Note: the PDK is modified. The flow below ran on ASAP7 with modified .lib files, in which the cells' delays, pin capacitances and power were randomly rescaled. The results are therefore not those of the original ASAP7. The other PDK files (.lef, .gds, wire RC) are unchanged.

## config.mk

```make
export PLATFORM = asap7
export DESIGN_NAME = imem_load_ctrl
export DESIGN_NICKNAME = d
export VERILOG_FILES = /design/src/rtl/imem_load_ctrl_pkg.sv /design/src/rtl/imem_load_ctrl.sv
export SDC_FILE = /design/constraint.sdc
export NUM_CORES = 1
export LEC_CHECK = 0
export ABC_AREA = 1
export BUFFER_PORTS_ARGS = -buffer_cell BUFx2_ASAP7_75t_R
export CELL_PAD_IN_SITES_DETAIL_PLACEMENT = 1
export CELL_PAD_IN_SITES_GLOBAL_PLACEMENT = 1
export CORE_ASPECT_RATIO = 1.25
export CORE_MARGIN = 1
export CORE_UTILIZATION = 34
export CORNER = TC
export DETAILED_ROUTE_END_ITERATION = 6
export PLACE_DENSITY_LB_ADDON = 0.1
export SLEW_MARGIN = 20
export SYNTH_ARGS = -nofsm -noshare
export SYNTH_HDL_FRONTEND = slang
export SYNTH_SLANG_ARGS = --single-unit
export TC_NLDM_LIB_FILES = /design/modified/asap7sc7p5t_AO_RVT_TT_nldm_211120.lib /design/modified/asap7sc7p5t_INVBUF_RVT_TT_nldm_220122.lib /design/modified/asap7sc7p5t_OA_RVT_TT_nldm_211120.lib /design/modified/asap7sc7p5t_SIMPLE_RVT_TT_nldm_211120.lib /design/modified/asap7sc7p5t_SEQ_RVT_TT_nldm_220123.lib
```

## constraint.sdc

```tcl
# times in ps, capacitances in fF
create_clock -name iClk -period 284 [get_ports iClk]
set_input_delay 28.4 -clock iClk [delete_from_list [all_inputs] [get_ports iClk]]
set_output_delay 28.4 -clock iClk [all_outputs]
set_load 2 [all_outputs]
```

## src/rtl/imem_load_ctrl_pkg.sv

```systemverilog
// ============================================================================
// Module : imem_load_ctrl_pkg
// Brief  : Shared constants and load-sequencer state type for imem_load_ctrl.
// Rev    : 1.0  initial release
// ============================================================================
`default_nettype none

package imem_load_ctrl_pkg;

    localparam int                cXLEN      = 32;
    localparam logic [cXLEN-1:0]  cEndMarker = 32'hDEADBEAF;
    localparam logic [cXLEN-1:0]  cNopInst   = 32'h00000013;

    typedef enum logic [2:0] {
        IDLE       = 3'd0,
        LOAD       = 3'd1,
        WAIT_START = 3'd2,
        RUN        = 3'd3,
        ERROR      = 3'd4
    } tLoadState;

endpackage

`default_nettype wire

```

## src/rtl/imem_load_ctrl.sv

```systemverilog
// ============================================================================
// Module : imem_load_ctrl
// Brief  : Boot-time instruction-memory loader; hands the RAM port to core
//          fetch once loading completes and a start request is seen.
//          Optional IMEM_CHECKSUM_EN adds oChecksum (XOR of written words).
// Rev    : 1.0  initial release
// ============================================================================
`default_nettype none

module imem_load_ctrl
    import imem_load_ctrl_pkg::*;
#(
    parameter  int cDepth = 256,
    localparam int cAW    = $clog2(cDepth)
) (
    input  logic             iClk,
    input  logic             iRst,
    input  logic [cXLEN-1:0] iInst2Write,
    input  logic             iInstWen,
    input  logic             iStart,
    input  logic             iFetchReq,
    input  logic [cXLEN-1:0] iFetchAddr,
    output logic [cXLEN-1:0] oFetchInst,
    output logic             oFetchDv,
    output logic             oMemWen,
    output logic             oMemRen,
    output logic [cAW-1:0]   oMemAddr,
    output logic [cXLEN-1:0] oMemWData,
    input  logic [cXLEN-1:0] iMemRData,
    output logic             oCoreRun,
    output logic [cAW:0]     oInstCount,
    output logic             oOverflow,
    output logic             oMisalign
`ifdef IMEM_CHECKSUM_EN
    ,
    output logic [cXLEN-1:0] oChecksum
`endif
);

    tLoadState        state_q,     state_d;
    logic [cAW:0]     count_q,     count_d;
    logic             mem_wen_q,   mem_wen_d;
    logic [cAW-1:0]   wr_addr_q,   wr_addr_d;
    logic [cXLEN-1:0] wr_data_q,   wr_data_d;
    logic             overflow_q,  overflow_d;
    logic             fetch_dv_q,  fetch_dv_d;
    logic             fetch_nop_q, fetch_nop_d;
    logic             misalign_q,  misalign_d;

    logic             w_load_word;
    logic             w_full;
    logic             w_fetch_ok;
    logic             w_in_image;
    logic [cXLEN-3:0] w_word_idx;

    assign w_load_word = iInstWen && (iInst2Write != cEndMarker);
    assign w_full      = (count_q == (cAW+1)'(cDepth));
    assign w_word_idx  = iFetchAddr[cXLEN-1:2];
    assign w_in_image  = (w_word_idx < (cXLEN-2)'(count_q));
    // A write still draining in the first RUN cycle owns the port; fetch waits.
    assign w_fetch_ok  = (state_q == RUN) && !mem_wen_q && iFetchReq;

    always_comb begin
        state_d    = state_q;
        count_d    = count_q;
        mem_wen_d  = 1'b0;
        wr_addr_d  = wr_addr_q;
        wr_data_d  = wr_data_q;
        overflow_d = overflow_q;

        case (state_q)
            IDLE, LOAD: begin
                if (w_load_word) begin
                    if (w_full) begin
                        overflow_d = 1'b1;
                        state_d    = ERROR;
                    end else begin
                        mem_wen_d = 1'b1;
                        wr_addr_d = count_q[cAW-1:0];
                        wr_data_d = iInst2Write;
                        count_d   = count_q + 1'b1;
                        state_d   = LOAD;
                    end
                end else if (iInstWen) begin
                    state_d = WAIT_START;
                end
                if ((state_q == LOAD) && iStart && (state_d != ERROR)) begin
                    state_d = RUN;
                end
            end
            WAIT_START: begin
                if (iStart) begin
                    state_d = RUN;
                end
            end
            RUN, ERROR: begin
                state_d = state_q;
            end
            default: begin
                state_d = IDLE;
            end
        endcase

        fetch_dv_d  = w_fetch_ok;
        fetch_nop_d = w_fetch_ok && !w_in_image;
        misalign_d  = w_fetch_ok && (iFetchAddr[1:0] != 2'b00);
    end

    always_ff @(posedge iClk or posedge iRst) begin
        if (iRst) begin
            state_q     <= IDLE;
            count_q     <= '0;
            mem_wen_q   <= 1'b0;
            wr_addr_q   <= '0;
            wr_data_q   <= '0;
            overflow_q  <= 1'b0;
            fetch_dv_q  <= 1'b0;
            fetch_nop_q <= 1'b0;
            misalign_q  <= 1'b0;
        end else begin
            state_q     <= state_d;
            count_q     <= count_d;
            mem_wen_q   <= mem_wen_d;
            wr_addr_q   <= wr_addr_d;
            wr_data_q   <= wr_data_d;
            overflow_q  <= overflow_d;
            fetch_dv_q  <= fetch_dv_d;
            fetch_nop_q <= fetch_nop_d;
            misalign_q  <= misalign_d;
        end
    end

`ifdef IMEM_CHECKSUM_EN
    logic [cXLEN-1:0] checksum_q, checksum_d;

    always_comb begin
        checksum_d = checksum_q;
        if (mem_wen_d) begin
            checksum_d = checksum_q ^ iInst2Write;
        end
    end

    always_ff @(posedge iClk or posedge iRst) begin
        if (iRst) begin
            checksum_q <= '0;
        end else begin
            checksum_q <= checksum_d;
        end
    end

    assign oChecksum = checksum_q;
`endif

    assign oMemRen    = w_fetch_ok && w_in_image;
    assign oMemWen    = mem_wen_q;
    assign oMemAddr   = oMemRen ? w_word_idx[cAW-1:0] : wr_addr_q;
    assign oMemWData  = wr_data_q;
    assign oFetchDv   = fetch_dv_q;
    assign oFetchInst = !fetch_dv_q ? '0 : (fetch_nop_q ? cNopInst : iMemRData);
    assign oCoreRun   = (state_q == RUN);
    assign oInstCount = count_q;
    assign oOverflow  = overflow_q;
    assign oMisalign  = misalign_q;

endmodule

`default_nettype wire

```

## asap7_excerpts/config.mk

```make
# From asap7/config.mk (excerpt)
# The design's config.mk overrides what is set with ?=.
export DONT_USE_CELLS          = *x1p*_ASAP7* *xp*_ASAP7*
export DONT_USE_CELLS          += SDF* ICG*
export MIN_ROUTING_LAYER       ?= M2
export MIN_CLK_ROUTING_LAYER   ?= M4
export MAX_ROUTING_LAYER       ?= M7
```

## asap7_excerpts/tech.lef

```lef
# From asap7/lef/asap7_tech_1x_201209.lef (excerpt)
LAYER M2
  TYPE ROUTING ;
  DIRECTION HORIZONTAL ;
  WIDTH 0.018 ;
  PITCH 0.045 0.036 ;
END M2
LAYER M3
  TYPE ROUTING ;
  DIRECTION VERTICAL ;
  PITCH 0.036 ;
  WIDTH 0.018 ;
END M3
LAYER M4
  TYPE ROUTING ;
  DIRECTION HORIZONTAL ;
  PITCH 0.048 ;
  WIDTH 0.024 ;
END M4
LAYER M5
  TYPE ROUTING ;
  DIRECTION VERTICAL ;
  PITCH 0.048 ;
  WIDTH 0.024 ;
END M5
LAYER M6
  TYPE ROUTING ;
  DIRECTION HORIZONTAL ;
  PITCH 0.064 ;
  WIDTH 0.032 ;
END M6
LAYER M7
  TYPE ROUTING ;
  DIRECTION VERTICAL ;
  PITCH 0.064 ;
  WIDTH 0.032 ;
  TYPE ROUTING ;
  DIRECTION VERTICAL ;
END M7
# From asap7/lef/asap7sc7p5t_28_R_1x_220121a.lef (excerpt)
SITE asap7sc7p5t
  CLASS CORE ;
  SIZE 0.054 BY 0.270 ;
END asap7sc7p5t
```

## asap7_excerpts/setRC.tcl

```tcl
# From asap7/setRC.tcl (excerpt)
# Resistance in kohm and capacitance in fF, per um of wire. Final timing uses extracted values instead.
set_layer_rc -layer M2 -resistance 4.62311E-02 -capacitance 1.84542E-01
set_layer_rc -layer M3 -resistance 3.63251E-02 -capacitance 1.53955E-01
set_layer_rc -layer M4 -resistance 2.03083E-02 -capacitance 1.89434E-01
set_layer_rc -layer M5 -resistance 1.93005E-02 -capacitance 1.71593E-01
set_layer_rc -layer M6 -resistance 1.18619E-02 -capacitance 1.76146E-01
set_layer_rc -layer M7 -resistance 1.25311E-02 -capacitance 1.47030E-01
set_wire_rc -signal -resistance 3.23151E-02 -capacitance 1.73323E-01
set_wire_rc -clock -resistance 5.13971E-02 -capacitance 1.44549E-01
```

## asap7_excerpts/modified/cells.lib

```liberty
/* modified .lib (not the original values) */
/* Excerpt of the modified library that the flow read. It holds, for a selection of cell families,
   the type with the most instances after synthesis of the first run. Some cells of the worst setup
   path after synthesis of the first run are included. Some of that path's arcs have their delay
   table, with only the index points near the path's slews and loads. Where several tables fit an
   arc's edges, the slowest sets its delay; tables that set no delay on this path are left out.
   Further tables are examples, with their first few index points only. Units and nominal
   conditions, the same in each file, are given once. Everything else is left out. */
/* /design/modified/asap7sc7p5t_AO_RVT_TT_nldm_211120.lib (modified) */
library (asap7sc7p5t_AO_RVT_TT_nldm_211120) {
  delay_model : table_lookup;
  capacitive_load_unit (1,ff);
  leakage_power_unit : "1pW";
  time_unit : "1ps";
  voltage_unit : "1V";
  input_threshold_pct_fall : 50;
  input_threshold_pct_rise : 50;
  nom_voltage : 0.7;
  output_threshold_pct_fall : 50;
  output_threshold_pct_rise : 50;
  slew_lower_threshold_pct_fall : 10;
  slew_lower_threshold_pct_rise : 10;
  slew_upper_threshold_pct_fall : 90;
  slew_upper_threshold_pct_rise : 90;
  lu_table_template (delay_template_7x7_x1) {
    variable_1 : input_net_transition;
    variable_2 : total_output_net_capacitance;
  }
  cell (AOI21x1_ASAP7_75t_R) {
    area : 0.11664;
    leakage_power () {
      value : 219.639;
    }
    pin (Y) {
      direction : output;
      function : "(!A1 * !B) + (!A2 * !B)";
      max_capacitance : 23.04;
      timing () {
        related_pin : "A1";
        timing_sense : negative_unate;
        timing_type : combinational;
        cell_rise (delay_template_7x7_x1) {
          index_1 ("5, 10");
          index_2 ("0.36, 0.72");
          values ( \
            "8.38847, 9.95722", \
            "9.66889, 11.2228" \
          );
        }
      }
    }
    pin (A1) {
      direction : input;
      capacitance : 1.00127;
    }
    pin (A2) {
      direction : input;
      capacitance : 0.86696;
    }
    pin (B) {
      direction : input;
      capacitance : 1.02093;
    }
  }
}
/* /design/modified/asap7sc7p5t_INVBUF_RVT_TT_nldm_220122.lib (modified) */
library (asap7sc7p5t_INVBUF_RVT_TT_nldm_211120) {
  lu_table_template (delay_template_7x7_x1) {
    variable_1 : input_net_transition;
    variable_2 : total_output_net_capacitance;
  }
  cell (BUFx3_ASAP7_75t_R) {
    area : 0.08748;
    leakage_power () {
      value : 343.788;
    }
    pin (Y) {
      direction : output;
      function : "A";
      max_capacitance : 92.16;
      timing () {
        related_pin : "A";
        timing_sense : positive_unate;
        timing_type : combinational;
        cell_rise (delay_template_7x7_x1) {
          index_1 ("10, 20, 40");
          index_2 ("2.88, 5.76, 11.52");
          values ( \
            "23.0137, 27.9917, 37.2958", \
            "26.8693, 31.814, 41.0182", \
            "33.1214, 38.1488, 47.469" \
          );
        }
      }
    }
    pin (A) {
      direction : input;
      capacitance : 0.616998;
    }
  }
  cell (INVx1_ASAP7_75t_R) {
    area : 0.04374;
    leakage_power () {
      value : 56.2747;
    }
    pin (Y) {
      direction : output;
      function : "!A";
      max_capacitance : 46.08;
    }
    pin (A) {
      direction : input;
      capacitance : 0.700519;
    }
  }
  cell (INVx2_ASAP7_75t_R) {
    area : 0.05832;
    pin (Y) {
      direction : output;
      function : "!A";
      max_capacitance : 92.16;
      timing () {
        related_pin : "A";
        timing_sense : negative_unate;
        timing_type : combinational;
        cell_rise (delay_template_7x7_x1) {
          index_1 ("5, 10, 20, 40, 80, 160");
          index_2 ("2.88, 5.76");
          values ( \
            "7.81423, 12.6199", \
            "9.28554, 14.0609", \
            "12.2999, 17.2478", \
            "16.6693, 23.0833", \
            "22.6114, 31.6232", \
            "30.6979, 43.3783" \
          );
        }
      }
    }
    pin (A) {
      direction : input;
      capacitance : 1.34788;
    }
  }
}
/* /design/modified/asap7sc7p5t_OA_RVT_TT_nldm_211120.lib (modified) */
library (asap7sc7p5t_OA_RVT_TT_nldm_211120) {
  lu_table_template (delay_template_7x7_x1) {
    variable_1 : input_net_transition;
    variable_2 : total_output_net_capacitance;
  }
  power_lut_template (power_template_7x7_x1) {
    variable_1 : input_transition_time;
    variable_2 : total_output_net_capacitance;
  }
  cell (OAI21x1_ASAP7_75t_R) {
    area : 0.11664;
    leakage_power () {
      value : 131.68;
    }
    pin (Y) {
      direction : output;
      function : "(!A1 * !A2) + (!B)";
      max_capacitance : 46.08;
      timing () {
        related_pin : "B";
        timing_sense : negative_unate;
        timing_type : combinational;
        when : "(!A1 * A2)";
        cell_rise (delay_template_7x7_x1) {
          index_1 ("5, 10, 20");
          index_2 ("0.72, 1.44, 2.88");
          values ( \
            "5.11881, 6.42203, 9.01129", \
            "6.6142, 8.02607, 10.5628", \
            "8.75255, 10.6806, 13.8228" \
          );
        }
      }
      internal_power () {
        related_pin : "B";
        when : "(!A1 * A2)";
        rise_power (power_template_7x7_x1) {
          index_1 ("5, 10, 20");
          index_2 ("0.72, 1.44, 2.88");
          values ( \
            "0.394419, 0.398655, 0.405462", \
            "0.38293, 0.390602, 0.393391", \
            "0.377937, 0.38018, 0.389025" \
          );
        }
      }
    }
    pin (A1) {
      direction : input;
      capacitance : 0.978912;
    }
    pin (A2) {
      direction : input;
      capacitance : 0.838197;
    }
    pin (B) {
      direction : input;
      capacitance : 1.10061;
    }
  }
}
/* /design/modified/asap7sc7p5t_SIMPLE_RVT_TT_nldm_211120.lib (modified) */
library (asap7sc7p5t_SIMPLE_RVT_TT_nldm_211120) {
  lu_table_template (delay_template_7x7_x1) {
    variable_1 : input_net_transition;
    variable_2 : total_output_net_capacitance;
  }
  power_lut_template (power_template_7x7_x1) {
    variable_1 : input_transition_time;
    variable_2 : total_output_net_capacitance;
  }
  cell (AND3x1_ASAP7_75t_R) {
    area : 0.08748;
    leakage_power () {
      value : 127.965;
    }
    pin (Y) {
      direction : output;
      function : "(A * B * C)";
      max_capacitance : 46.08;
      timing () {
        related_pin : "A";
        timing_sense : positive_unate;
        timing_type : combinational;
        cell_rise (delay_template_7x7_x1) {
          index_1 ("20, 40");
          index_2 ("0.72, 1.44");
          values ( \
            "23.7192, 27.1041", \
            "28.1536, 31.6401" \
          );
        }
      }
    }
    pin (A) {
      direction : input;
      capacitance : 0.672321;
    }
    pin (B) {
      direction : input;
      capacitance : 0.630437;
    }
    pin (C) {
      direction : input;
      capacitance : 0.629611;
    }
  }
  cell (MAJx2_ASAP7_75t_R) {
    area : 0.13122;
    leakage_power () {
      value : 348.055;
    }
    pin (Y) {
      direction : output;
      function : "(A * B) + (A * C) + (B * C)";
      max_capacitance : 92.16;
      timing () {
        related_pin : "A";
        timing_sense : positive_unate;
        timing_type : combinational;
        cell_rise (delay_template_7x7_x1) {
          index_1 ("5, 10");
          index_2 ("1.44, 2.88, 5.76");
          values ( \
            "18.0994, 21.3111, 26.7643", \
            "19.3314, 22.5367, 27.9897" \
          );
        }
      }
    }
    pin (A) {
      direction : input;
      capacitance : 0.65738;
    }
    pin (B) {
      direction : input;
      capacitance : 1.24048;
    }
    pin (C) {
      direction : input;
      capacitance : 1.05491;
    }
  }
  cell (NAND2x1_ASAP7_75t_R) {
    area : 0.08748;
    leakage_power () {
      value : 129.554;
    }
    pin (Y) {
      direction : output;
      function : "(!A) + (!B)";
      max_capacitance : 46.08;
      internal_power () {
        related_pin : "B";
        rise_power (power_template_7x7_x1) {
          index_1 ("5, 10");
          index_2 ("0.72, 1.44, 2.88");
          values ( \
            "0.16675, 0.173383, 0.178755", \
            "0.16019, 0.165387, 0.171398" \
          );
        }
      }
    }
    pin (A) {
      direction : input;
      capacitance : 0.930772;
    }
    pin (B) {
      direction : input;
      capacitance : 0.930911;
    }
  }
  cell (NAND2x2_ASAP7_75t_R) {
    area : 0.1458;
    pin (Y) {
      direction : output;
      function : "(!A) + (!B)";
      max_capacitance : 92.16;
      timing () {
        related_pin : "B";
        timing_sense : negative_unate;
        timing_type : combinational;
        cell_rise (delay_template_7x7_x1) {
          index_1 ("10, 20");
          index_2 ("5.76, 11.52, 23.04");
          values ( \
            "14.8012, 23.7311, 41.356", \
            "17.5571, 26.448, 44.1821" \
          );
        }
      }
    }
    pin (A) {
      direction : input;
      capacitance : 1.80673;
    }
    pin (B) {
      direction : input;
      capacitance : 1.91715;
    }
  }
  cell (NOR2x1_ASAP7_75t_R) {
    area : 0.08748;
    leakage_power () {
      value : 93.5516;
    }
    pin (Y) {
      direction : output;
      function : "(!A * !B)";
      max_capacitance : 46.08;
    }
    pin (A) {
      direction : input;
      capacitance : 1.12152;
    }
    pin (B) {
      direction : input;
      capacitance : 1.13924;
    }
  }
  cell (NOR2x2_ASAP7_75t_R) {
    area : 0.1458;
    pin (Y) {
      direction : output;
      function : "(!A * !B)";
      max_capacitance : 92.16;
      timing () {
        related_pin : "A";
        timing_sense : negative_unate;
        timing_type : combinational;
        cell_fall (delay_template_7x7_x1) {
          index_1 ("10, 20, 40");
          index_2 ("1.44, 2.88, 5.76");
          values ( \
            "11.0746, 13.6803, 18.7877", \
            "14.4017, 17.4116, 22.5413", \
            "19.1362, 23.2249, 29.6734" \
          );
        }
      }
    }
    pin (A) {
      direction : input;
      capacitance : 2.16248;
    }
    pin (B) {
      direction : input;
      capacitance : 2.29693;
    }
  }
  cell (OR3x1_ASAP7_75t_R) {
    area : 0.08748;
    leakage_power () {
      value : 94.835;
    }
    pin (Y) {
      direction : output;
      function : "(A) + (B) + (C)";
      max_capacitance : 46.08;
      timing () {
        related_pin : "A";
        timing_sense : positive_unate;
        timing_type : combinational;
        cell_rise (delay_template_7x7_x1) {
          index_1 ("5, 10");
          index_2 ("0.72, 1.44, 2.88");
          values ( \
            "11.9742, 14.7285, 19.9626", \
            "13.4824, 16.2314, 21.4738" \
          );
        }
      }
    }
    pin (A) {
      direction : input;
      capacitance : 0.514613;
    }
    pin (B) {
      direction : input;
      capacitance : 0.481164;
    }
    pin (C) {
      direction : input;
      capacitance : 0.481413;
    }
  }
  cell (TIEHIx1_ASAP7_75t_R) {
    area : 0.04374;
    leakage_power () {
      value : 1.26264;
    }
    pin (H) {
      direction : output;
      function : "1";
    }
  }
  cell (XOR2x2_ASAP7_75t_R) {
    area : 0.16038;
    leakage_power () {
      value : 387.658;
    }
    pin (Y) {
      direction : output;
      function : "(A * !B) + (!A * B)";
      max_capacitance : 92.16;
      timing () {
        related_pin : "A";
        timing_sense : positive_unate;
        timing_type : combinational;
        when : "!B";
        cell_rise (delay_template_7x7_x1) {
          index_1 ("5, 10");
          index_2 ("1.44, 2.88");
          values ( \
            "22.3974, 26.1959", \
            "23.5703, 27.3662" \
          );
        }
      }
    }
    pin (A) {
      direction : input;
      capacitance : 0.948462;
    }
    pin (B) {
      direction : input;
      capacitance : 1.00119;
    }
  }
}
/* /design/modified/asap7sc7p5t_SEQ_RVT_TT_nldm_220123.lib (modified) */
library (asap7sc7p5t_SEQ_RVT_TT_nldm_220123) {
  lu_table_template (delay_template_7x7) {
    variable_1 : input_net_transition;
    variable_2 : total_output_net_capacitance;
  }
  power_lut_template (passive_power_template_7x1) {
    variable_1 : input_transition_time;
  }
  cell (DFFASRHQNx1_ASAP7_75t_R) {
    area : 0.37908;
    leakage_power () {
      value : 288.555;
    }
    pin (QN) {
      direction : output;
      function : "IQN";
      max_capacitance : 46.08;
      timing () {
        related_pin : "CLK";
        timing_sense : non_unate;
        timing_type : rising_edge;
        cell_fall (delay_template_7x7) {
          index_1 ("5, 10");
          index_2 ("2.88, 5.76, 11.52");
          values ( \
            "73.2655, 87.9034, 111.463", \
            "75.1505, 89.7882, 113.353" \
          );
        }
      }
    }
    pin (CLK) {
      direction : input;
      capacitance : 0.592511;
      internal_power () {
        when : "(!D * !RESETN * !SETN * !QN)";
        rise_power (passive_power_template_7x1) {
          index_1 ("5, 10");
          values ( \
            "0.208271, 0.206004" \
          );
        }
      }
    }
    pin (D) {
      direction : input;
      capacitance : 0.718949;
    }
    pin (RESETN) {
      direction : input;
      capacitance : 0.946931;
    }
    pin (SETN) {
      direction : input;
      capacitance : 1.3817;
    }
    ff (IQN,IQNN) {
      clear : "!SETN";
      clocked_on : "CLK";
      next_state : "!D";
      preset : "!RESETN";
    }
  }
}
```

(results with the modified .lib)
Yosys cells after proc, flatten, opt, wreduce, memory -nomap -nowiden. Cells that the tools add are included.

Bits of input ports: 101. Logic and storage cells: 51. Output and inout port bits: 87. Register bits after elaboration: 57.

Mux-type cells: 13. Reduce and logical (&&, ||, !) cells: 17. Order comparisons: 1. Bitwise gates (word level): 2. $add $sub $neg: 1. Equality and inequality tests: 8.

Operators by type and width (count): $mux 32 (2); $ne 32x32->1 const B (1); $lt 30x9->1 (1); $mux 3 (6); $add 9x1->9 const B (1); $eq 9x9->1 const B (1); $pmux 3 s3 (1); $logic_and 1x1->1 (8); $mux 8 (1); $eq 3x2->1 const B (2); $reduce_and 3->1 (2); $reduce_or 2->1 (2); $eq 3x1->1 const B (1); $eq 3x3->1 const B (1); $logic_not 3->1 (1); $mux 1 (3); $ne 3x3->1 const B (1); $logic_not 1->1 (2); $ne 2x2->1 const B (1); $not 1->1 (2); $reduce_and 2->1 (1); $reduce_bool 2->1 (1).

Longest topological paths before layout. Gate-level depths: netlist of the first run.

Word-level depth: 8. Mapped depth: 13. Gate-level depth less buffers: 12.

Worst setup path after synthesis of the first run. No wires, ideal clock.

Kind: flip-flop to flip-flop. Start: reg count_q[8] (netlist: oInstCount[8]). End: reg wr_addr_q[1]. Required time: 253.2 ps. Cell stages (with the launch flop): 10. Slack: 2.6 ps. Arrival: 250.6 ps. Path buffers: 1. Clock period less this slack: 281.4 ps. Setup time: 30.8 ps. Cell sequence: DFFASRHQNx1 > INVx2 > AND3x1 > NAND3x1 > INVx2 > NOR2x2 > NAND2x2 > BUFx3 > NAND2x1 > OAI21x1.

Cells in the longest elaborated chain, start to end: 3.

Ends and longest elaborated chain: from (decl) (RTL line imem_load_ctrl.sv:41) `logic [cAW:0] count_q, count_d;`; from (signal assigned) (RTL line imem_load_ctrl.sv:122) `count_q <= count_d;`; $eq 9x9->1 (RTL line imem_load_ctrl.sv:57) `assign w_full = (count_q == (cAW+1)'(cDepth));`; $not 1->1 (no line); $reduce_and 3->1 (no line); to (signal assigned) (RTL line imem_load_ctrl.sv:124) `wr_addr_q <= wr_addr_d;`; to (decl) (RTL line imem_load_ctrl.sv:43) `logic [cAW-1:0] wr_addr_q, wr_addr_d;`.

Every way passes these cells. A chain may end at the register's enable or synchronous reset.

Final worst setup path of the first run.
Start: reg count_q[7] (netlist: oInstCount[7]). End: out oMemAddr[1].

Cells in the longest elaborated chain, start to end: 3.

Ends and longest elaborated chain: $lt 30x9->1 (RTL line imem_load_ctrl.sv:59) `assign w_in_image = (w_word_idx < (cXLEN-2)'(count_q));`; $logic_and 1x1->1 (RTL line imem_load_ctrl.sv:154) `assign oMemRen = w_fetch_ok && w_in_image;`; $mux 8 (RTL line imem_load_ctrl.sv:156) `assign oMemAddr = oMemRen ? w_word_idx[cAW-1:0] : wr_addr_q;`; to (decl) (RTL line imem_load_ctrl.sv:27) `output logic [cAW-1:0] oMemAddr,`.

Every way passes these cells.

The excerpt's cells in the synthesized netlist of the first run.
Cells by type: INVx1 (count 147, total area 6.430 um^2); NAND2x1 (count 104, total area 9.098 um^2); OAI21x1 (count 65, total area 7.582 um^2); DFFASRHQNx1 (count 57, total area 21.608 um^2); OR3x1 (count 35, total area 3.062 um^2); NOR2x1 (count 20, total area 1.750 um^2); XOR2x2 (count 9, total area 1.443 um^2); BUFx3 (count 9, total area 0.787 um^2); AOI21x1 (count 5, total area 0.583 um^2); AND3x1 (count 4, total area 0.350 um^2); INVx2 (count 3, total area 0.175 um^2); NAND2x2 (count 1, total area 0.146 um^2); NOR2x2 (count 1, total area 0.146 um^2); MAJx2 (count 1, total area 0.131 um^2); TIEHIx1 (count 1, total area 0.044 um^2); types not in the excerpt (13) (count 45, total area 5.978 um^2); all cells (count 507, total area 59.311 um^2).

Cell delays on the worst setup path before layout of the first run. No wires, ideal clock.

Kind: flip-flop to flip-flop. Launch clock arrival: 0.0 ps.

Arcs: DFFASRHQNx1 (timing arc CLK->QN, edges rise->fall, input transition 0.0 ps, fanout 4, output load 4.39 fF, cell delay 79.1 ps); INVx2 (timing arc A->Y, edges fall->rise, input transition 52.1 ps, fanout 4, output load 4.70 fF, cell delay 23.0 ps); AND3x1 (timing arc A->Y, edges rise->rise, input transition 27.0 ps, fanout 1, output load 1.14 fF, cell delay 27.2 ps); NAND3x1 (timing arc C->Y, edges rise->fall, input transition 15.1 ps, fanout 3, output load 2.79 fF, cell delay 13.2 ps); INVx2 (timing arc A->Y, edges fall->rise, input transition 18.3 ps, fanout 2, output load 3.07 fF, cell delay 12.1 ps); NOR2x2 (timing arc A->Y, edges rise->fall, input transition 14.5 ps, fanout 1, output load 1.92 fF, cell delay 13.5 ps); NAND2x2 (timing arc B->Y, edges fall->rise, input transition 18.6 ps, fanout 8, output load 8.70 fF, cell delay 21.7 ps); BUFx3 (timing arc A->Y, edges rise->rise, input transition 35.0 ps, fanout 10, output load 9.30 fF, cell delay 42.3 ps); NAND2x1 (timing arc B->Y, edges rise->fall, input transition 37.2 ps, fanout 1, output load 1.10 fF, cell delay 11.2 ps); OAI21x1 (timing arc B->Y, edges fall->rise, input transition 13.0 ps, fanout 1, output load 0.72 fF, cell delay 7.3 ps).

Arrival: 250.6 ps. Required time: 253.2 ps. Slack: 2.6 ps.

(results with the modified .lib)
==> results summary, run 1 <==
In this run the critical register-to-register path is launched from oInstCount[8]$_DFFE_PP0P_. The final worst clock skew came out at 6.34 ps. The prevailing post-synth register cell is DFFASRHQNx1. The number of endpoints failing setup at the final stage is 59. Dividing the detail-routed via count by the number of cells gives 5.45. After detailed routing, the total wire length is 1680 µm.

The clock sink count came out at 57. The count of nets after finishing came out at 982. The power per standard cell area is 12600 mW/mm². The highest fanout seen on the critical path is 8. The aggregate global-route resource usage is 0.0838.

The later-pin clock latency in the skew report came out at 75 ps. The launching instance or port of the critical path is oInstCount[7]$_DFFE_PP0P_. The flow ran to the end, but the final reports show violations.

The utilization after layout is 0.539. The maximum clock rate is 2730 MHz. The arrival time at the worst endpoint came out at 338 ps. Once routing completed, OpenROAD measured the worst setup slack at -82.7 ps. The number of detailed-route iterations in the first pass is 2. The cell type contributing the most total cell area after synthesis is DFFASRHQNx1. The global-route wire length before repair is 2540 µm.

The total die area came out at 232 µm². The number of hold-slack violations in the final timing report came to 0. The number of port buffers came out at 187. The number of instances in the synthesized netlist came out at 507.

TritonCTS built the clock tree. The final estimated routing congestion in global placement is 0.545. In this run, synthesis produced a sequential element count of 57. The count of cells in the finished layout, fillers not included, comes to 992. Clock-pin slew was measured on the worst setup and hold paths at 28 ps. The horizontal die dimension came out at 13.8 µm.

The maximum root-to-sink buffer count is 2. The number of global-route vias before repair is 5447. Summing all non-filler instances in the final layout gives an area of 92.5 µm². The type of the worst min-delay path is input pin to flip-flop. The worst setup path is launched from a flip-flop. Of the synthesized area, sequential elements account for 0.364. The synthesized area divided by synthesized cell count came out at 0.117 µm². The worst hold path begins at iFetchReq. After synthesis, the most frequently instantiated cells are INVx1, NAND2x1, OAI21x1.

The ratio of cells with drive above 1 in the final layout is 0.428. In this run, CTS created clock tree buffers numbering 9. The total via count after detailed routing came out at 5403. The share of synthesized area in the top cell type comes to 0.364. The effective utilization at floorplan is 0.346. For this run, the number of Yosys warnings is 1. The layout overhead on the synthesized area came out at 56.0%. The sequential cell area came out at 21.6 µm². The final clock period utilization by the worst path is 1.29. The number of max-cap violations is 0. The fill cell total of the finished layout came out at 1384. The cell area after placement came out at 79.3 µm². After floorplanning, the core was sized to cover 172 µm². The final count of pins violating max slew came out at 0. The site row count came out at 54. Entering global routing, the biggest net connects 33 pins.

Setup repair after global routing could not meet its margin everywhere. The checks that failed: negative setup slack. The count of unresolved DRC violations after routing is 0. The total leakage power came out at 119 nW. The vertical die dimension came out at 16.8 µm.

The share of flip-flops with an asynchronous set or reset came out at 1.00. The H-tree generated during clock tree synthesis spans 3 levels. Summing all multi-input logic gate instances after layout gives 28.3 µm².

The remaining antenna violation count after routing is 0. The worst-case IR drop observed on VDD is 3320 µV. The root buffer cell chosen for the clock tree is BUFx4.

The final-layout worst hold slack is 6.99 ps. The instance count after placement with tap cells included came out at 870. The cell area that synthesis handed to floorplanning was 59.3 µm². The antenna diode count came out at 0. The top-level port count came out at 188. In the post-synthesis netlist, the biggest area contributors are DFFASRHQNx1, NAND2x1, OAI21x1.

The placed wire-length estimate after detailed placement is 1240 µm. Dividing the detail-routed wire length by the instance count gives 1.69 µm. The required time of the worst setup path is 256 ps. The violation count after the first detailed-routing iteration came out at 56. The unique cell type count in the Yosys netlist came out at 28.

The residual overflow from global routing came out at 0. The critical path is of the flip-flop to output pin type. The shortest clock period the worst path allows after layout came out at 367 ps. The aggregate negative setup slack came out at -1653 ps. The slew at the pin with the worst max-slew slack came out at 94.7 ps. The dominant cell by count in the synthesized netlist is INVx1. The critical path endpoint category is an output pin. Measured against its own limit, the worst slew margin works out to 0.704.
cells by family (layout without fill, tap and decap cells):
| kind of cell | count (synthesis) | after routing | share of synthesized area |
|---|---|---|---|
| flops | 57 | 57 | 0.364 |
| simple gates | 187 | 187 | 0.296 |
| xor+xnor | 9 | 9 | 0.0243 |
| fa+ha+maj | 1 | 1 | 0.00221 |
| buf+inv | 175 | 496 | 0.162 |
| compound gates | 77 | 77 | 0.150 |
| other cells | 1 | 57 | 0.000737 |
final timing paths:
| check | slack [ps] | end | depth (start not counted) |
|---|---|---|---|
| worst max-delay path | -83 | oMemAddr[1] | 10 |
| worst min-delay path | 7 | oFetchDv$_DFF_PP0_ | 3 |
| worst max register to register | -28 | oMemWData[12]$_DFFE_PP0P_ | 10 |
| worst min register to register | 58 | oMemWData[25]$_DFFE_PP0P_ | 1 |
| max in group asynchronous | 223 | oMemWData[8]$_DFFE_PP0P_ | 5 |
| min in group asynchronous | 25 | oFetchDv$_DFF_PP0_ | 5 |
timing repair:
item                                    in CTS  in global routing
hold endpoints to repair                    47                  0
setup buffers                                7                 18
endpoints found under the setup margin      43                 91
resized for setup                           16                 74
hold buffers                                73                  0
pin swaps                                    9                 26
cloned                                       0                 10
worst max-delay path, stage by stage, from the launching register on:
cell and delay (ps):
DFFASRHQNx1 83, XOR2x2 42, NAND2x1 7, INVx1 7, NAND2x1 7, AOI211x1 21
AOI21x1 18, BUFx6f 31, NAND3x1 15, NAND2x1 8, BUFx3 22
layer usage:
metal / global-route usage / vias up / routed length, µm
M3: 0.177 / 267 / 852
M2: 0.173 / 2862 / 627
M4: 0.0277 / 97 / 126
M6: 0 / 0 / 0
M5: 0.0306 / 0 / 73
M1: - / 2177 / -
M7: 0 / - / 0
through the flow:
step | total power, mW | worst slack, ps
floorplan | 0.705 | 2.60
global placement | 0.896 | -2.01
detailed placement | 0.903 | -9.56
CTS | 1.16 | -84.6
global route | 1.22 | -97.2
finish | 1.17 | -82.7
area by class of cell:
type	count	share of cell area
inverter	151	0.0734
clock buffer	12	0.0178
clock inverter	2	0.00173
multi-input combinational	274	0.306
tap	108	0.0340
tie	57	0.0269
timing repair inverter	1	0.000945
timing repair buffer	330	0.305
sequential	57	0.233
flip-flops by register name, summed over array words and instances, names as in the netlist:
signal       cells
oMemWData       32
oInstCount       9
wr_addr_q        8
state_q          3
fetch_nop_q      1
oFetchDv         1
oMemWen          1
oMisalign        1
oOverflow        1
report_power, final:
group | switching (mW) | internal [mW]
Sequential | 0.0706 | 0.276
Clock | 0.103 | 0.114
Combinational | 0.307 | 0.299
layout by cell type (no fill, tap or decap), types with 2 or more instances in the layout:
| cell type | count |
|---|---|
| AND2x2 | 2 |
| AND3x1 | 4 |
| AO21x1 | 2 |
| AOI21x1 | 5 |
| BUFx12f | 10 |
| BUFx2 | 220 |
| BUFx3 | 85 |
| BUFx4 | 9 |
| BUFx4f | 3 |
| BUFx6f | 13 |
| DFFASRHQNx1 | 57 |
| INVx1 | 143 |
| INVx2 | 6 |
| INVx3 | 2 |
| INVx4 | 2 |
| NAND2x1 | 99 |
| NAND2x2 | 6 |
| NAND3x1 | 14 |
| NOR2x1 | 20 |
| OA21x2 | 4 |
| OAI21x1 | 65 |
| OR2x2 | 2 |
| OR3x1 | 35 |
| OR4x1 | 3 |
| TIEHIx1 | 57 |
| XOR2x2 | 9 |
(Power assumes the default switching activity.)
==> run 2: changes to the inputs <==
CELL_PAD_IN_SITES_DETAIL_PLACEMENT = 0   (was 1)
(results with the modified .lib)
==> results summary, run 2 (same netlist as run 1, synthesis figures left out) <==
The final count of pins violating max slew is 0. The minimum setup slack in the final design came out at -77.4 ps. After detailed placement, the total cell area comes to 79.3 µm². The congestion estimate from routability-driven global placement came to 0.545.

The reg2reg setup slack came out at -14 ps. The highest fanout seen on the critical path is 8. The maximum root-to-sink buffer count came out at 2.

The aggregate global-route resource usage came out at 0.0764. The global-route wire length before repair came out at 2340 µm. The shortest clock period the worst path allows after layout came out at 361 ps. The violation count after the first detailed-routing iteration is 20. The repair_antennas step left the layout with diodes totalling 0. The kind of cell adding the most delay to the critical path is buffers and inverters.

The required time of the worst setup path is 256 ps. Across the run, the number of max-cap violations was 0. The peak supply drop came out at 3360 µV. The post-detailed-routing wire length is 1520 µm. For this run, the number of standard cells in the final layout without fillers is 992. The initial utilization of the core area, before any placement, comes to 0.346.

The power per standard cell area is 12500 mW/mm². The number of vias per cell is 5.29. The ratio of cells with drive above 1 in the final layout came out at 0.438.

The total CTS buffers is 9. The total die area came out at 232 µm². Once placement completed, the tool counted placed cells totaling 870. The CTS clock-pin slew for the worst setup and hold paths is 28 ps. The cell at the root of the clock tree is BUFx4.

The total via count after detailed routing is 5248. For this design, the slowest cell found on the critical path is DFFASRHQNx1. The residual overflow from global routing came out at 0. Before antenna repair, the detailed router went through 3 iterations. The number of global-route vias before repair came to 5168.

The final worst clock skew came out at 5.35 ps. The worst hold path begins at iFetchReq. The number of levels the H-tree was split into came out at 3. At the worst endpoint, the arrival time is 333 ps. The total leakage power is 120 nW. The pin count of the biggest net entering global routing came out at 33. After floorplanning, the core was divided into 54 placement rows. The number of port buffers came out at 187. The library cells used most frequently in the layout, excluding fill and tap cells, are BUFx2, INVx1, NAND2x1.

Measured along the y axis, the die boundary spans 16.8 µm. The later-pin clock latency in the skew report is 74 ps. The count of buffer and inverter cells on the critical path is 4. The maximum clock rate is 2770 MHz. The count of nets after finishing is 982.

The final clock period utilization by the worst path came out at 1.27. The top-level port count came out at 188. The capturing point of the worst reg2reg path is oMemWData[12]$_DFFE_PP0P_. Setup repair after global routing could not meet its margin everywhere. Setup violations remaining at the end of the flow were counted as 54. The count of cells along the worst hold path came out at 3. The clock sink count is 57. The worst hold path belongs to the class input pin to flip-flop. The count of nets left with antenna violations once routing finished came out at 0.

The number of hold-slack violations in the final timing report came out at 0. The path with the worst hold slack has its endpoint at oFetchDv$_DFF_PP0_. The layout overhead on the synthesized area came out at 57.2%.

The die is 13.8 µm wide. The count of unresolved DRC violations after routing came out at 0. The delay contributed by the slowest stage of the critical path came out at 77 ps. The critical path goes through BUFx3, NAND2x1, INVx1, MAJx2, NAND2x1, NAND3x1, AOI21x1, BUFx6f, NAND3x1, NAND2x1, BUFx3. By startpoint and endpoint, the worst setup path is classified as flip-flop to output pin. The critical path endpoint category is an output pin. The final reports fail on negative setup slack.

Counting stages on the worst path, the most repeated cell is NAND2x1. The tightest slew margin relative to the limit is 0.739. The flip-flop count of the largest register, all copies and words added came out at 32. The worst setup path is launched from a flip-flop. The post-detailed-route wirelength per cell is 1.53 µm. The HPWL after detailed placement is 1140 µm. For the pin with the worst max-slew slack, the measured transition is 83.5 ps. The worst register-to-register path begins at oInstCount[8]$_DFFE_PP0P_.

The run finished, with violations left. The cell count of the worst reg-to-reg path came out at 10. The floorplan core area is 172 µm².

The final instance area came out at 93.2 µm². The clock tree from TritonCTS is done. Leaving out fill and tap cells, the most frequent cell in the layout is BUFx2.
-- run 2: cell types whose count changed in the layout (fill, tap and decap cells not counted) --
cell,delta
BUFx12f,-1
BUFx6f,+5
BUFx3,-5
INVx1,-1
NAND2x1,-8
NAND2x2,+9
INVx2,+1
BUFx2,-1
INVx4,+1
-- run 2: how the worst max path moves through the flow --
stage                                         start                  endpoint  slack [ps]  cells past startpoint
final                     oInstCount[6]$_DFFE_PP0P_               oMemAddr[1]         -77                     11
after global routing      oInstCount[8]$_DFFE_PP0P_               oMemAddr[1]         -93                     10
after CTS                 oInstCount[6]$_DFFE_PP0P_               oMemAddr[1]         -80                     11
after detailed placement  oInstCount[8]$_DFFE_PP0P_               oMemAddr[1]          -6                     10
after global placement    oInstCount[8]$_DFFE_PP0P_               oMemAddr[1]          -2                     10
after floorplan           oInstCount[8]$_DFFE_PP0P_  wr_addr_q[1]$_DFFE_PP0P_           3                      9
-- run 2: metrics by stage --
step | TNS [ps] | utilization | worst slack, ps | power [mW] | hold slack, ps
global placement | -9.60 | 0.462 | -2.01 | 0.896 | 42.2
global route | -1936 | 0.543 | -93.3 | 1.22 | 2.01
floorplan | 0 | - | 2.60 | 0.705 | 30.5
CTS | -891 | 0.511 | -80.3 | 1.15 | 2.55
finish | -1021 | 0.543 | -77.4 | 1.17 | 5.60
detailed placement | -34.1 | 0.462 | -6.10 | 0.899 | 42.0
-- run 2: area by class of cell --
class / instances / area [µm²]
clock inverter: 2 / 0.160
timing repair inverter: 2 / 0.175
inverter: 151 / 6.81
tie: 57 / 2.49
fill: 989 / 78.4
sequential: 57 / 21.6
tap: 108 / 3.15
clock buffer: 12 / 1.65
multi-input combinational: 275 / 29.0
timing repair buffer: 328 / 28.2
-- run 2: worst reg2reg max path: cells and delay by family (launching register included) --
kind / cells / stage delay [ps]
AOI/OAI and AO/OA: 1 / 12
buffers and inverters: 5 / 105
DFF: 1 / 79
and+or+nand+nor: 4 / 83
-- run 2: repair_timing --
item                                    CTS  global route
gates cloned                              0            12
setup buffers                             9            14
endpoints found under the setup margin   43            91
resized for setup                        18            88
pin swaps                                13            28
hold buffers                             74             0
hold endpoints to repair                 47             0
-- run 2: power by group --
part,leakage [nW],switching [mW],internal [mW]
Sequential,9.64,0.0687,0.276
Combinational,106,0.307,0.300
Clock,3.89,0.102,0.114
Total,120,0.478,0.690
-- run 2: metal layers --
layer / wire (µm) / vias to the layer above / GRT usage / share of wire
M1: - / 2178 / - / -
M2: 573 / 2718 / 0.164 / 0.38
M3: 743 / 253 / 0.153 / 0.49
M4: 120 / 99 / 0.0260 / 0.079
M5: 83 / 0 / 0.0317 / 0.055
M6: 0 / 0 / 0 / 0
M7: 0 / - / 0 / 0
==> run 3: changes to the inputs <==
CTS_BUF_LIST = BUFx16f_ASAP7_75t_R   (was not set)
(results with the modified .lib)
==> results summary, run 3 (same netlist as run 1, synthesis figures left out) <==
The run finished, with violations left. The checks that failed: negative setup slack. Measured along the y axis, the die boundary spans 16.8 µm. The final clock period utilization by the worst path is 1.19. The number of port buffers came out at 187. The power per standard cell area came out at 14400 mW/mm².

The M4 wire length came out at 113 µm. The min-delay analysis places its worst path in the category input pin to asynchronous set/reset pin. The site row count is 54.

The net count of the finished layout is 940. The number of hold-slack violations in the final timing report came out at 0. Once detailed placement completed, the half-perimeter wirelength came to 1140 µm. The aggregate global-route resource usage is 0.0744.

The switching power of the nets is 0.497 mW. The number of detailed-route iterations in the first pass is 3. The final count of pins violating max slew came out at 0. The internal power summed over all cells is 0.810 mW. The final worst clock skew is 3.87 ps.

The peak supply drop is 5420 µV. The floorplan core area is 172 µm². The total via count after detailed routing came out at 5106. The worst setup path category is flip-flop to output pin. The count of unresolved DRC violations after routing came out at 0. The number of endpoints failing setup at the final stage is 58. For this design, the slowest cell found on the critical path is DFFASRHQNx1. The highest fanout seen on the critical path came out at 8. The global-route wire length before repair is 2270 µm. Based on the critical path, the design can be clocked at up to 2960 MHz. The horizontal die dimension came out at 13.8 µm.

The flip-flop count of the largest register, all copies and words added came out at 32. The cell at the root of the clock tree is BUFx16f. The proportion of total power due to net switching is 0.380. The antenna diode count came out at 0. Relative to the synthesized area, the layout overhead comes to 52.9%. The number of vias per cell is 5.37. After global routing the overflow that remains totals 0.

The post-detailed-route wirelength per cell came out at 1.55 µm. The M2 layer wirelength in the final routing came out at 569 µm. The ratio of cells with drive above 1 in the final layout came out at 0.403. The minimum setup slack in the final design is -53.4 ps. In the layout the commonest cells are BUFx2, INVx1, NAND2x1. The delay contributed by the slowest stage of the critical path is 72 ps.

The arrival time at the worst endpoint came out at 309 ps. The total CTS buffers is 9. Setup repair after global routing could not meet its margin everywhere. The post-detailed-routing wire length is 1480 µm. The routed design could run at a clock period as short as 337 ps. The worst setup path is launched from a flip-flop. The number of cells in the finished layout apart from fillers is 950. The number of global-route vias before repair is 4960.

The critical path goes through BUFx3, NAND2x1, INVx1, MAJx2, NAND2x1, NAND3x1, AOI21x1, BUFx6f, NAND3x1, NAND2x1, BUFx3. The detail route stage leaves a number of antenna-violating nets equal to 0. For this block, the initial DRC count from the detailed router was 71. The slew at the pin with the worst max-slew slack is 95.0 ps. The later-pin clock latency in the skew report came out at 55 ps.

The effective utilization at floorplan came out at 0.346. The final total power came out at 1.31 mW. The clock sink count came out at 57. Of the total power, the clock network draws 0.283.

The tightest slew margin relative to the limit came out at 0.703. Entering global routing, the biggest net connects 33 pins. During I/O placement, the number of pins put on the boundary was 188. The required time of the worst setup path came out at 256 ps. The number of max-cap violations came out at 0. Leaving out fill and tap cells, the most frequent cell in the layout is BUFx2. TritonCTS built the clock tree. Before CTS, the worst setup slack after placement is -6.10 ps. The total leakage power is 114 nW.

The number of levels the H-tree was split into is 3. The aggregate negative setup slack came out at -870 ps. The CTS clock-pin slew for the worst setup and hold paths is 12 ps. The clock passes through at most 2 buffers. The share of total power dissipated in combinational logic is 0.452. The sequential cell fraction of total power came out at 0.264. The floorplan step defined a die boundary enclosing 232 µm². The worst setup path is captured at an output pin. In this design, the critical path's most frequently occurring cell is NAND2x1. The final estimated routing congestion in global placement came out at 0.545. The M3 wire length is 704 µm.

Including well taps, the total number of placed cells is 870.
-- run 3: cell count changes in the layout (fill, tap and decap cells not counted), sizes merged --
cell  change
BUF      -44
INV       +2
-- run 3: critical path, delay by kind of cell, from the launching register on --
| kind | cells | cell delay, ps |
|---|---|---|
| AND/OR/NAND/NOR | 5 | 46 |
| AO/OA/AOI/OAI | 1 | 18 |
| adder cells (fa/ha/maj) | 1 | 21 |
| buffers and inverters | 4 | 94 |
| flip-flops | 1 | 72 |
-- run 3: layout make-up --
class / instances / area (µm²)
clock buffers: 10 / 3.21
clock inverters: 4 / 0.262
fillers: 995 / 80.9
inverters: 151 / 6.75
multi-input cells: 275 / 28.8
flip-flops and latches: 57 / 21.6
well taps: 108 / 3.15
tie cells: 57 / 2.49
repair buffers: 286 / 24.2
repair inverters: 2 / 0.175
-- run 3: what timing repair did --
action	in CTS	in global routing
cloned	0	10
pin swaps	11	9
hold buffers	35	0
hold endpoints to repair	43	0
setup endpoints to repair	12	54
resized for setup	18	35
setup buffers	7	14
-- run 3: worst paths after layout --
kind / startpoint / end / slack (ps) / cells after the start
setup / recovery: oInstCount[6]$_DFFE_PP0P_ / oMemAddr[1] / -53 / 11
hold / removal: iRst / oMemWData[24]$_DFFE_PP0P_ / 4 / 3
setup reg to reg: oInstCount[3]$_DFFE_PP0P_ / oMemWData[17]$_DFFE_PP0P_ / -16 / 10
hold reg to reg: oOverflow$_DFFE_PP0P_ / oOverflow$_DFFE_PP0P_ / 59 / 1
max in group asynchronous: iRst / oMemWData[8]$_DFFE_PP0P_ / 191 / 4
min in group iClk: iFetchAddr[1] / oMisalign$_DFF_PP0_ / 11 / 4
-- run 3: power groups by stage --
stage | registers, mW | logic [mW] | clock network (mW)
floorplan | 0.333 | 0.372 | 0
global placement | 0.353 | 0.542 | 0
detailed placement | 0.355 | 0.544 | 0
CTS | 0.346 | 0.582 | 0.374
global route | 0.353 | 0.625 | 0.382
finish | 0.346 | 0.591 | 0.370
-- run 3: per-layer routing --
layer,vias up,part of all wire,track usage
M6,0,0,0
M5,0,0.059,0.0327
M2,2672,0.39,0.160
M7,-,0,0
M1,2094,-,-
M3,242,0.48,0.147
M4,98,0.077,0.0260
-- run 3: per-stage QoR --
step | util | hold WS (ps) | cell area (µm²)
6_report | 0.528 | 3.82 | 90.7
5_1_grt | 0.528 | 3.98 | 90.7
4_1_cts | 0.505 | 2.90 | 86.6
3_5_place_dp | 0.462 | 42.0 | 79.3
3_3_place_gp | 0.462 | 42.2 | 79.3
2_1_floorplan | - | 30.5 | 61.8
